## src/rtl/pkt_output_mux.sv

```systemverilog
// Packet-aware N:1 output mux: locks to the granted input for a whole
// packet and buffers beats in a 2-entry head/skid stage.
// Ports: clk, rst_n; arb_active/mux_sel grant; data_in/valid_in/last_in
// and ready_out per input; data_out/valid_out/last_out/ready_in output
// link; busy/cur_sel lock status; pkt_done end-of-packet pulse.
module pkt_output_mux #(
  parameter int NUM_PORTS = 4,
  parameter int DATA_W    = 16,
  parameter int SEL_W     = $clog2(NUM_PORTS)
) (
  input  logic                        clk,
  input  logic                        rst_n,
  input  logic                        arb_active,
  input  logic [SEL_W-1:0]            mux_sel,
  input  logic [NUM_PORTS*DATA_W-1:0] data_in,
  input  logic [NUM_PORTS-1:0]        valid_in,
  input  logic [NUM_PORTS-1:0]        last_in,
  output logic [NUM_PORTS-1:0]        ready_out,
  output logic [DATA_W-1:0]           data_out,
  output logic                        valid_out,
  output logic                        last_out,
  input  logic                        ready_in,
  output logic                        busy,
  output logic [SEL_W-1:0]            cur_sel,
  output logic                        pkt_done
);

  typedef enum logic {
    IDLE   = 1'b0,
    LOCKED = 1'b1
  } state_t;

  localparam logic [SEL_W:0] NP = (SEL_W+1)'(NUM_PORTS);

  state_t            state;
  logic [1:0]        count;
  logic [DATA_W-1:0] head_data;
  logic [DATA_W-1:0] skid_data;
  logic              head_last;
  logic              skid_last;

  logic              sel_valid;
  logic              sel_last;
  logic [DATA_W-1:0] sel_data;
  logic              full;
  logic              push;
  logic              pop;
  logic              in_range;

  assign full     = (count == 2'd2);
  assign in_range = ({1'b0, mux_sel} < NP);

  always_comb begin
    sel_valid = 1'b0;
    sel_last  = 1'b0;
    sel_data  = '0;
    ready_out = '0;
    for (int i = 0; i < NUM_PORTS; i++) begin
      if (cur_sel == SEL_W'(i)) begin
        sel_valid    = valid_in[i];
        sel_last     = last_in[i];
        sel_data     = data_in[i*DATA_W +: DATA_W];
        ready_out[i] = (state == LOCKED) && !full;
      end
    end
  end

  assign push      = (state == LOCKED) && !full && sel_valid;
  assign valid_out = (count != 2'd0);
  assign pop       = valid_out && ready_in;
  assign data_out  = valid_out ? head_data : '0;
  assign last_out  = valid_out ? head_last : 1'b0;
  assign busy      = (state == LOCKED);

  always_ff @(posedge clk or negedge rst_n) begin
    if (!rst_n) begin
      state    <= IDLE;
      cur_sel  <= '0;
      pkt_done <= 1'b0;
    end else begin
      pkt_done <= push && sel_last;
      unique case (state)
        IDLE: begin
          if (arb_active && in_range) begin
            cur_sel <= mux_sel;
            state   <= LOCKED;
          end
        end
        LOCKED: begin
          if (push && sel_last)
            state <= IDLE;
        end
        default: state <= IDLE;
      endcase
    end
  end

  // Head always holds the oldest beat; skid holds the second when full.
  always_ff @(posedge clk or negedge rst_n) begin
    if (!rst_n) begin
      count     <= 2'd0;
      head_data <= '0;
      head_last <= 1'b0;
      skid_data <= '0;
      skid_last <= 1'b0;
    end else begin
      unique case ({push, pop})
        2'b10: begin
          if (count == 2'd0) begin
            head_data <= sel_data;
            head_last <= sel_last;
          end else begin
            skid_data <= sel_data;
            skid_last <= sel_last;
          end
          count <= count + 2'd1;
        end
        2'b01: begin
          head_data <= skid_data;
          head_last <= skid_last;
          count     <= count - 2'd1;
        end
        2'b11: begin
          if (count == 2'd1) begin
            head_data <= sel_data;
            head_last <= sel_last;
          end else begin
            head_data <= skid_data;
            head_last <= skid_last;
            skid_data <= sel_data;
            skid_last <= sel_last;
          end
        end
        default: ;
      endcase
    end
  end

endmodule

```

## config.mk

```make
export PLATFORM = ihp-sg13g2
export DESIGN_NAME = pkt_output_mux
export DESIGN_NICKNAME = d
export VERILOG_FILES = /design/src/rtl/pkt_output_mux.sv
export SDC_FILE = /design/constraint.sdc
export NUM_CORES = 1
export LEC_CHECK = 0
export BUFFER_PORTS_ARGS = -buffer_cell sg13g2_buf_2
export CORE_UTILIZATION = 45
export DETAILED_ROUTE_END_ITERATION = 6
export HOLD_SLACK_MARGIN = 0.06
export PLACE_DENSITY = 0.76
export SETUP_SLACK_MARGIN = 0.3
export SYNTH_ARGS = -nofsm -noshare
export SYNTH_HDL_FRONTEND = slang
export SYNTH_SLANG_ARGS = --single-unit
```

## constraint.sdc

```tcl
create_clock -name clk -period 1.37 [get_ports clk]
set_clock_uncertainty 0.05 [all_clocks]
set_input_delay 0.0685 -clock clk [delete_from_list [all_inputs] [get_ports clk]]
set_output_delay 0.0685 -clock clk [all_outputs]
set_load 0.01 [all_outputs]
```

==> metrics.yaml, run 1 <==
detailed_routing:
  metal4_length_um: 172
  top_layer_used: "Metal4"
  wl_per_cell_um: 30.0
  wl_metal3_mm: 3.69
  drcViolationCount: 0
  wl_metal2_mm: 5.94
  wirelength_mm: 9.81
  num_vias: 1882
  dr.pass1.iters: 4
  vias_per_cell: 5.76
  antenna_left: 0
  drt_iter0_markers: 110
die:
  die-area_um2: 17200
  start_util: 0.462
  num_io_pins: 104
  core_area_um2: 9030
  tap-cell-count: 0
  num_rows: 25
  die_w_um: 131
  dieHeight_um: 131
yosys:
  syn_area_um2: 4170
  synth_commonest_cells: "51 x mux2_1, 40 x dfrbpq_1, 18 x and2_1, 18 x mux4_1, 6 x o21ai_1"
  synth_top_area_share: 0.470
  synth.distinct_cells: 19
  synth_area_per_cell_um2: 24.2
  ys_seq_elements: 40
  synth_flop_cell: "dfrbpq_1"
  synth_fp_nets: 250
  yosys-top-cells-area: "dfrbpq_1 47%, mux2_1 22%, mux4_1 16%, and2_1 3.9%, buf_8 1.7%"
  yosysSeqAreaShare: 0.470
  synth_top_area_cell: "dfrbpq_1"
  synth_cells: 172
  ys.warnings.count: 1
  yosysMostFrequentCell: "mux2_1"
timing:
  relSlewSlack: 0.906
  setup_viol: 0
  fmax_mhz: 789
  min_period_over_period: 0.926
  period_minus_slack_ps: 1270
  worst_slack_ps: 102
  finalSetupTns_ps: 0
  slew_viol_final: 0
  rsz0062_at_grt: "true"
  tightest_slew_ps: 235
  finalHoldViolCount: 0
  drv_fanout: 0
cells_and_area:
  register_area_um2: 1970
  multiInputGateArea_um2: 2060
  area_growth_syn_to_layout_pct: 41.0
  n_antenna_cell: 0
  fillCellCount: 431
  nets: 400
  finalNonFillerCells: 327
  finish.instance_area_um2: 5880
  drive_gt1_frac: 0.431
hold_path:
  hp-class: "primary input to register"
  worstHoldStart: "ready_in"
  min_to: "count[0]"
  hold_depth: 4
grt:
  grt_overflow_total: 0
  grt_max_degree: 9
  grt_first_pass_wirelength_mm: 14.9
  antenna_found_initial: 0
  grt_pass1_vias: 2121
  grtUsageTotal: 0.0799
worst_setup_path:
  worst_path_largest_cell_delay_ps: 230
  arrival_ps: 1320
  critPathRequiredTime_ps: 1420
  timing.rr.start: "cur_sel[0]"
  rrSetupSlack_ps: 100
  crit_chain: "mux4_1 > nand3_1 > buf_1 > a21oi_2 > buf_8 > mux2_1"
  cp_max_fo: 8
  crit_type: "register to register"
  r2r_end: "skid_data[0]"
  ff2ff_path_depth: 6
  crit_path_start_kind: "register"
  cp-end-kind: "register"
  cp_slowest_cell: "mux4_1"
clock_tree:
  htreeDepth: 3
  cts-root-buf: "buf_4"
  cts.clk_slew.worst_paths_ps: 50
  cts_tree: "built"
  clock_latency_ps: 230
  numCtsBuffers: 9
  clock_sinks: 40
  clock_path_buffers: 2
power:
  leakagePower_nw: 249
  cellPowerDensity_nw_per_um2: 1120
  power.total_mw: 6.56
  peakVddDrop_mv: 11.5
placed_design:
  place_inst: 288
  dp_slack_ps: 55.1
  io_buffers: 103
  hpwl_mm: 7.63
  place_congestion: 0.570
  postPlaceCellArea_um2: 5190
outcome:
  status: "finished, final reports clean"
job:
  cap_violations: 0
[worst max-delay path: cells and delay by family (launching register included)]
| family | cells | cell delay (ps) |
|---|---|---|
| AND/OR/NAND/NOR | 1 | 130 |
| AO/OA/AOI/OAI | 1 | 130 |
| buffers and inverters | 2 | 240 |
| flip-flops | 1 | 200 |
| multiplexers | 2 | 410 |
[what timing repair did]
| item | in CTS | in global routing |
|---|---|---|
| hold endpoints to repair | 6 | 2 |
| setup endpoints to repair | 56 | 58 |
| hold buffers | 5 | 1 |
| setup buffers | 15 | 2 |
| resized for setup | 29 | 10 |
| pin swaps | 1 | 2 |
[stage by stage]
stage	hold slack [ps]	util
floorplan	114	-
global placement	182	0.575
detailed placement	188	0.575
CTS	60.6	0.639
global route	84.7	0.651
finish	84.8	0.651
[placed cells by master (no fill, tap or decap)]
cell type,count
a21o_1,3
a21oi_2,1
and2_1,18
buf_1,28
buf_16,4
buf_2,108
buf_4,14
buf_8,7
dfrbpq_1,37
dfrbpq_2,3
dlygate4sd3_1,6
inv_1,2
inv_2,1
mux2_1,51
mux4_1,18
nand2_1,5
nand2b_1,2
nand3_1,1
nand4_1,1
nor2_1,2
nor2_2,1
nor2b_1,2
nor2b_2,1
nor3_1,3
nor3_2,1
o21ai_1,6
or2_1,1
[how the worst max path moves through the flow]
stage	depth (start not counted)	startpoint	slack [ps]	to
final	6	cur_sel[0]	100	skid_data[0]
after global routing	6	cur_sel[0]	20	skid_data[0]
after CTS	6	cur_sel[0]	110	skid_data[0]
after detailed placement	5	cur_sel[0]	60	head_data[11]
after global placement	5	cur_sel[0]	80	head_data[11]
after floorplan	6	cur_sel[0]	5	skid_data[13]
[sequential cells by signal (all words and copies together), names as in the netlist]
name	cells
head_data	16
cur_sel	2
skid_data	16
count	2
skid_last	1
head_last	1
busy	1
pkt_done	1
[metal layers]
layer / global-route usage / vias to the layer above
Metal5: 0 / -
Metal2: 0.228 / 856
Metal1: - / 996
Metal4: 0 / 0
Metal3: 0.108 / 30
[report_power, final]
| part | internal, mW | switching (mW) | total (mW) |
|---|---|---|---|
| Clock | 0.298 | 0.272 | 0.570 |
| Sequential | 2.43 | 0.215 | 2.64 |
| Combinational | 2.18 | 1.17 | 3.35 |
| Total | 4.90 | 1.66 | 6.56 |
[logic make-up (layout without fill, tap and decap cells)]
kind of cell           Yosys count  count (layout)  share of synthesized area
buffers and inverters           15             170                     0.0383
multiplexers                    69              69                      0.386
flip-flops                      40              40                      0.470
AND/OR/NAND/NOR                 38              38                     0.0796
AO/OA/AOI/OAI                   10              10                     0.0257
[area by class of cell]
| cell class | instances | share of cell area |
|---|---|---|
| repair buffers | 151 | 0.281 |
| clock buffers | 16 | 0.0309 |
| inverters | 3 | 0.00309 |
| flip-flops and latches | 40 | 0.334 |
| multi-input cells | 117 | 0.351 |
Power figures use the tool's default switching activity.
==> run 2: changes to the inputs <==
CORE_UTILIZATION = 40   (was 45)
PLACE_DENSITY = 0.7   (was 0.76)
==> run 2 against run 1 <==
  * Fmax rose by 2.0%
  * Non-clock buffer count fell by 8
  * Clock power fell by 0.7%
  * First-iteration DRC count fell by 25%
  * Combinational power fell by 7.8%
  * Largest cell class unchanged
  * Highest routed layer unchanged
==> metrics.yaml, run 2 (synthesized netlist as in run 1, its figures left out) <==
outcome:
  status: "finished, final reports clean"
detailed_routing:
  dr.pass1.iters: 4  # unchanged
  wirelength_mm: 9.56  # -2.5%
  vias_per_cell: 5.69  # -1.1%
  num_vias: 1815  # -3.6%
  antenna_left: 0  # unchanged
  drcViolationCount: 0  # unchanged
  drt_iter0_markers: 82  # -25%
  wl_per_cell_um: 30.0  # about the same
clock_tree:
  clock_path_buffers: 2  # unchanged
  htreeDepth: 3  # unchanged
  clock_sinks: 40  # unchanged
  numCtsBuffers: 9  # unchanged
  clock_latency_ps: 230  # about the same
  cts_tree: "built"
  cts-root-buf: "buf_4"
  cts.clk_slew.worst_paths_ps: 40  # about the same
die:
  num_rows: 26  # +4.0%
  core_area_um2: 10000  # +11%
  die-area_um2: 18800  # +9.1%
  num_io_pins: 104  # unchanged
  tap-cell-count: 0  # unchanged
  dieHeight_um: 137  # +4.4%
  die_w_um: 137  # +4.4%
  start_util: 0.417  # -0.0450
worst_setup_path:
  crit_path_start_kind: "register"
  ff2ff_path_depth: 5  # -1
  worst_path_largest_cell_delay_ps: 220  # about the same
  crit_chain: "mux4_1 > nand3_1 > o21ai_1 > buf_4 > mux2_1"
  cp_max_fo: 7  # -1
  arrival_ps: 1310  # about the same
  crit_type: "register to register"
  cp-end-kind: "register"
  cp_slowest_cell: "mux4_1"
  critPathRequiredTime_ps: 1430  # about the same
timing:
  tightest_slew_ps: 229  # -5.57 ps
  finalHoldViolCount: 0  # unchanged
  drv_fanout: 0  # unchanged
  finalSetupTns_ps: 0  # unchanged
  rsz0062_at_grt: "true"
  setup_viol: 0  # unchanged
  period_minus_slack_ps: 1240  # -24.5 ps
  fmax_mhz: 804  # +2.0%
  min_period_over_period: 0.908  # -0.0179
  slew_viol_final: 0  # unchanged
  relSlewSlack: 0.909  # +0.00222
hold_path:
  hp-class: "primary input to register"
  hold_depth: 4  # unchanged
grt:
  grtUsageTotal: 0.0687  # -0.0112
  antenna_found_initial: 0  # unchanged
  use_metal3: 0.101  # -0.00670
  metal2_usage: 0.184  # -0.0435
  grt_first_pass_wirelength_mm: 14.3  # -4.0%
  grt_overflow_total: 0  # unchanged
  grtUsagemetal4: 0  # unchanged
  grt_pass1_vias: 2006  # -5.4%
  grt_max_degree: 9  # unchanged
  grt.busiest_layer: "Metal2"
power:
  cellPowerDensity_nw_per_um2: 1100  # -1.3%
  peakVddDrop_mv: 14.9  # +29%
  leakagePower_nw: 313  # +26%
cells_and_area:
  layout_commonest_cell: "buf_2"
  most-common-layout-cells: "117 x buf_2, 51 x mux2_1, 35 x dfrbpq_1"
  fillCellCount: 529  # +23%
  finish.instance_area_um2: 5710  # -2.8%
  reg.largest.list: "head_data (16), skid_data (16)"
  drive_gt1_frac: 0.476  # +0.0453
  n_antenna_cell: 0  # unchanged
  area_growth_syn_to_layout_pct: 37.0
  nets: 392  # -2.0%
job:
  cap_violations: 0  # unchanged
placed_design:
  io_buffers: 103  # unchanged
  hpwl_mm: 7.57  # -0.67%
  place_congestion: 0.579  # +1.6%
  postPlaceCellArea_um2: 5160  # -0.66%
[run 2: cell count changes in the layout (fill, tap and decap cells not counted), moves of 2 or more]
cell,previous run,this run
buf_2,108,117
nor3_1,3,1
buf_16,4,0
buf_1,28,16
dfrbpq_1,37,35
buf_4,14,12
nor3_2,1,3
dfrbpq_2,3,5
[run 2: worst paths after layout]
kind                              start            end  slack [ps]
max                          cur_sel[0]   head_data[0]         130
min                            ready_in       count[0]         100
max reg2reg                  cur_sel[0]   head_data[0]         130
min reg2reg                head_data[7]   head_data[7]         270
max in group asynchronous         rst_n     cur_sel[1]         400
min in group asynchronous         rst_n  head_data[13]         380
[run 2: routing by layer]
layer   part of all wire  up-vias  wire (um)
Metal5                 0        -          0
Metal3              0.40       24       3810
Metal4            0.0087        0         83
Metal1                 -      974          -
Metal2              0.59      817       5670
[run 2: layout make-up]
class	instances	area, um^2	area share
Clock buffer	16	181	0.0318
Multi-Input combinational cell	117	2090	0.365
Timing Repair Buffer	143	1460	0.255
Inverter	3	18.1	0.00318
Sequential cell	40	1970	0.345
[run 2: stage by stage]
stage,power (mW),hold WS [ps],instances,utilization,setup slack (ps)
4_1_cts,6.23,70.5,314,0.561,141
2_1_floorplan,4.72,114,172,-,5.42
3_3_place_gp,5.33,180,289,0.516,71.3
3_5_place_dp,5.39,185,289,0.516,26.1
5_1_grt,6.65,94.4,319,0.571,81.5
6_report,6.29,103,319,0.571,126
[run 2: worst max-delay path: cells and delay by family, from the launching register on]
kind / cells / cell delay [ps]
buffers and inverters: 1 / 190
multiplexers: 2 / 390
AO/OA/AOI/OAI: 1 / 200
flip-flops: 1 / 200
AND/OR/NAND/NOR: 1 / 100
[run 2: repair_timing]
| item | 4_1_cts | 5_1_grt |
|---|---|---|
| pin swaps | 1 | 2 |
| endpoints found under the hold margin | 8 | 2 |
| setup buffers | 4 | 4 |
| endpoints found under the setup margin | 55 | 50 |
| hold buffers | 5 | 1 |
| gates resized for setup | 38 | 13 |
[run 2: report_power, final]
group | switching (mW) | internal [mW] | total, mW
clock | 0.268 | 0.298 | 0.566
combinational | 1.14 | 1.95 | 3.09
sequential | 0.210 | 2.43 | 2.64
==> run 3: changes to the inputs <==
CORE_ASPECT_RATIO = 1.1   (was not set)
==> run 3 against run 2 <==
  * Clock power up 2%
  * Sequential power about the same
  * Fmax up 0.35%
==> metrics.yaml, run 3 (synthesized netlist as in run 1, its figures left out) <==
outcome:
  status: "finished, final reports clean"
cells_and_area:
  area_growth_syn_to_layout_pct: 38.0
  most-common-layout-cells: "112 x buf_2, 51 x mux2_1, 36 x dfrbpq_1"
  n_antenna_cell: 0  # unchanged
  register_area_um2: 1970  # about the same
  nets: 398  # +1.5%
  drive_gt1_frac: 0.437  # -0.0396
  reg.largest.list: "head_data (16), skid_data (16)"
  multiInputGateArea_um2: 2080  # -0.52%
  layout_commonest_cell: "buf_2"
  fillCellCount: 520  # -1.7%
grt:
  grt_overflow_total: 0  # unchanged
  grt_pass1_vias: 1928  # -3.9%
  grt_first_pass_wirelength_mm: 13.9  # -2.7%
  grt_max_degree: 9  # unchanged
  grtUsageTotal: 0.0690  # +0.000220
  antenna_found_initial: 0  # unchanged
timing:
  fmax_mhz: 807  # +0.35%
  relSlewSlack: 0.908  # about the same
  finalSetupTns_ps: 0  # unchanged
  finalHoldViolCount: 0  # unchanged
  min_period_over_period: 0.905  # -0.00315
  hold_ws_ps: 93.2  # -9.82 ps
  slew_viol_final: 0  # unchanged
  tightest_slew_ps: 231  # +1.77 ps
  rsz0062_at_grt: "true"
  setup_viol: 0  # unchanged
  period_minus_slack_ps: 1240  # -4.32 ps
  drv_fanout: 0  # unchanged
detailed_routing:
  wirelength_mm: 9.40  # -1.7%
  wl_metal3_mm: 3.72  # -2.5%
  vias_per_cell: 5.56  # -2.2%
  drcViolationCount: 0  # unchanged
  wl_metal2_mm: 5.61  # -0.95%
  metal4_length_um: 68  # -18%
  dr.pass1.iters: 4  # unchanged
  num_vias: 1808  # -0.39%
  wl_per_cell_um: 28.9  # -3.5%
  drt_iter0_markers: 78  # -4.9%
  antenna_left: 0  # unchanged
die:
  die-area_um2: 18800  # about the same
  num_io_pins: 104  # unchanged
  start_util: 0.421  # +0.00443
  core_area_um2: 9900  # -1.1%
  dieHeight_um: 142  # +3.6%
  tap-cell-count: 0  # unchanged
  num_rows: 27  # +3.8%
  die_w_um: 132  # -3.5%
clock_tree:
  numCtsBuffers: 9  # unchanged
  cts.clk_slew.worst_paths_ps: 40  # about the same
  clock_sinks: 40  # unchanged
  cts-root-buf: "buf_4"
  clock_latency_ps: 230  # about the same
  cts_tree: "built"
  clock_path_buffers: 2  # unchanged
  htreeDepth: 3  # unchanged
job:
  cap_violations: 0  # unchanged
placed_design:
  io_buffers: 103  # unchanged
  place_congestion: 0.565  # -2.4%
  hpwl_mm: 7.57  # about the same
worst_setup_path:
  worst_path_largest_cell_delay_ps: 220  # about the same
  cp_max_fo: 4  # -3
  cp_slowest_cell: "mux4_1"
  critPathRequiredTime_ps: 1420  # about the same
  crit_type: "register to register"
  crit_chain: "mux4_1 > nand3_1 > buf_2 > buf_1 > buf_1 > buf_2 > buf_8 > and2_1 > o21ai_1"
  cp-end-kind: "register"
  arrival_ps: 1290  # -20 ps
  crit_path_start_kind: "register"
power:
  peakVddDrop_mv: 11.7  # -21%
  cellPowerDensity_nw_per_um2: 1100  # about the same
  leakagePower_nw: 305  # -2.7%
hold_path:
  hp-class: "primary input to register"
-- run 3: changes by cell type in the layout (fill, tap and decap cells not counted), sizes merged --
cell / before / now
dlygate4sd3: 6 / 5
buf: 153 / 160
-- run 3: worst paths after layout --
| kind | slack (ps) | start | end | cells past startpoint |
|---|---|---|---|---|
| min in group asynchronous | 410 | rst_n | skid_data[14] | 2 |
| max in group asynchronous | 460 | rst_n | head_data[13] | 4 |
| setup reg to reg | 130 | cur_sel[0] | count[0] | 9 |
| setup / recovery | 130 | cur_sel[0] | count[0] | 9 |
| hold reg to reg | 270 | head_data[3] | head_data[3] | 1 |
| hold / removal | 90 | ready_in | count[0] | 4 |
-- run 3: final cells by class --
| type | instances | area share |
|---|---|---|
| inverter | 3 | 0.00284 |
| clock buffer | 16 | 0.0315 |
| sequential | 40 | 0.342 |
| timing repair buffer | 149 | 0.263 |
| multi-input combinational | 117 | 0.361 |
-- run 3: metal layers --
metal   track usage  part of all wire  up-vias
Metal1            -                 -      987
Metal2        0.197              0.60      803
Metal3       0.0936              0.40       18
Metal4            0            0.0072        0
Metal5            0                 0        -
-- run 3: metrics by stage --
stage | util | cells | area (um^2) | power [mW] | setup slack, ps
2_1_floorplan | - | 172 | 4200 | 4.72 | 5.42
3_3_place_gp | 0.525 | 289 | 5190 | 5.38 | 77.1
3_5_place_dp | 0.525 | 289 | 5190 | 5.42 | 37.2
4_1_cts | 0.565 | 319 | 5590 | 6.16 | 126
5_1_grt | 0.581 | 325 | 5750 | 6.69 | 54.8
6_report | 0.581 | 325 | 5750 | 6.34 | 131
-- run 3: critical path, delay by kind of cell, from the launching register on --
family / cells / cell delay, ps
simple gates: 2 / 170
buf+inv: 5 / 400
mux: 1 / 220
flops: 1 / 200
compound gates: 1 / 80
-- run 3: repair_timing --
| action | CTS | global route |
|---|---|---|
| setup buffers | 9 | 6 |
| pin swaps | 3 | 6 |
| hold buffers | 5 | 0 |
| hold endpoints to repair | 8 | 0 |
| setup endpoints to repair | 56 | 53 |
| resized for setup | 17 | 19 |
-- run 3: power by group --
part,switching [mW],internal [mW]
clock network,0.281,0.298
registers,0.211,2.43
logic,1.12,2.00
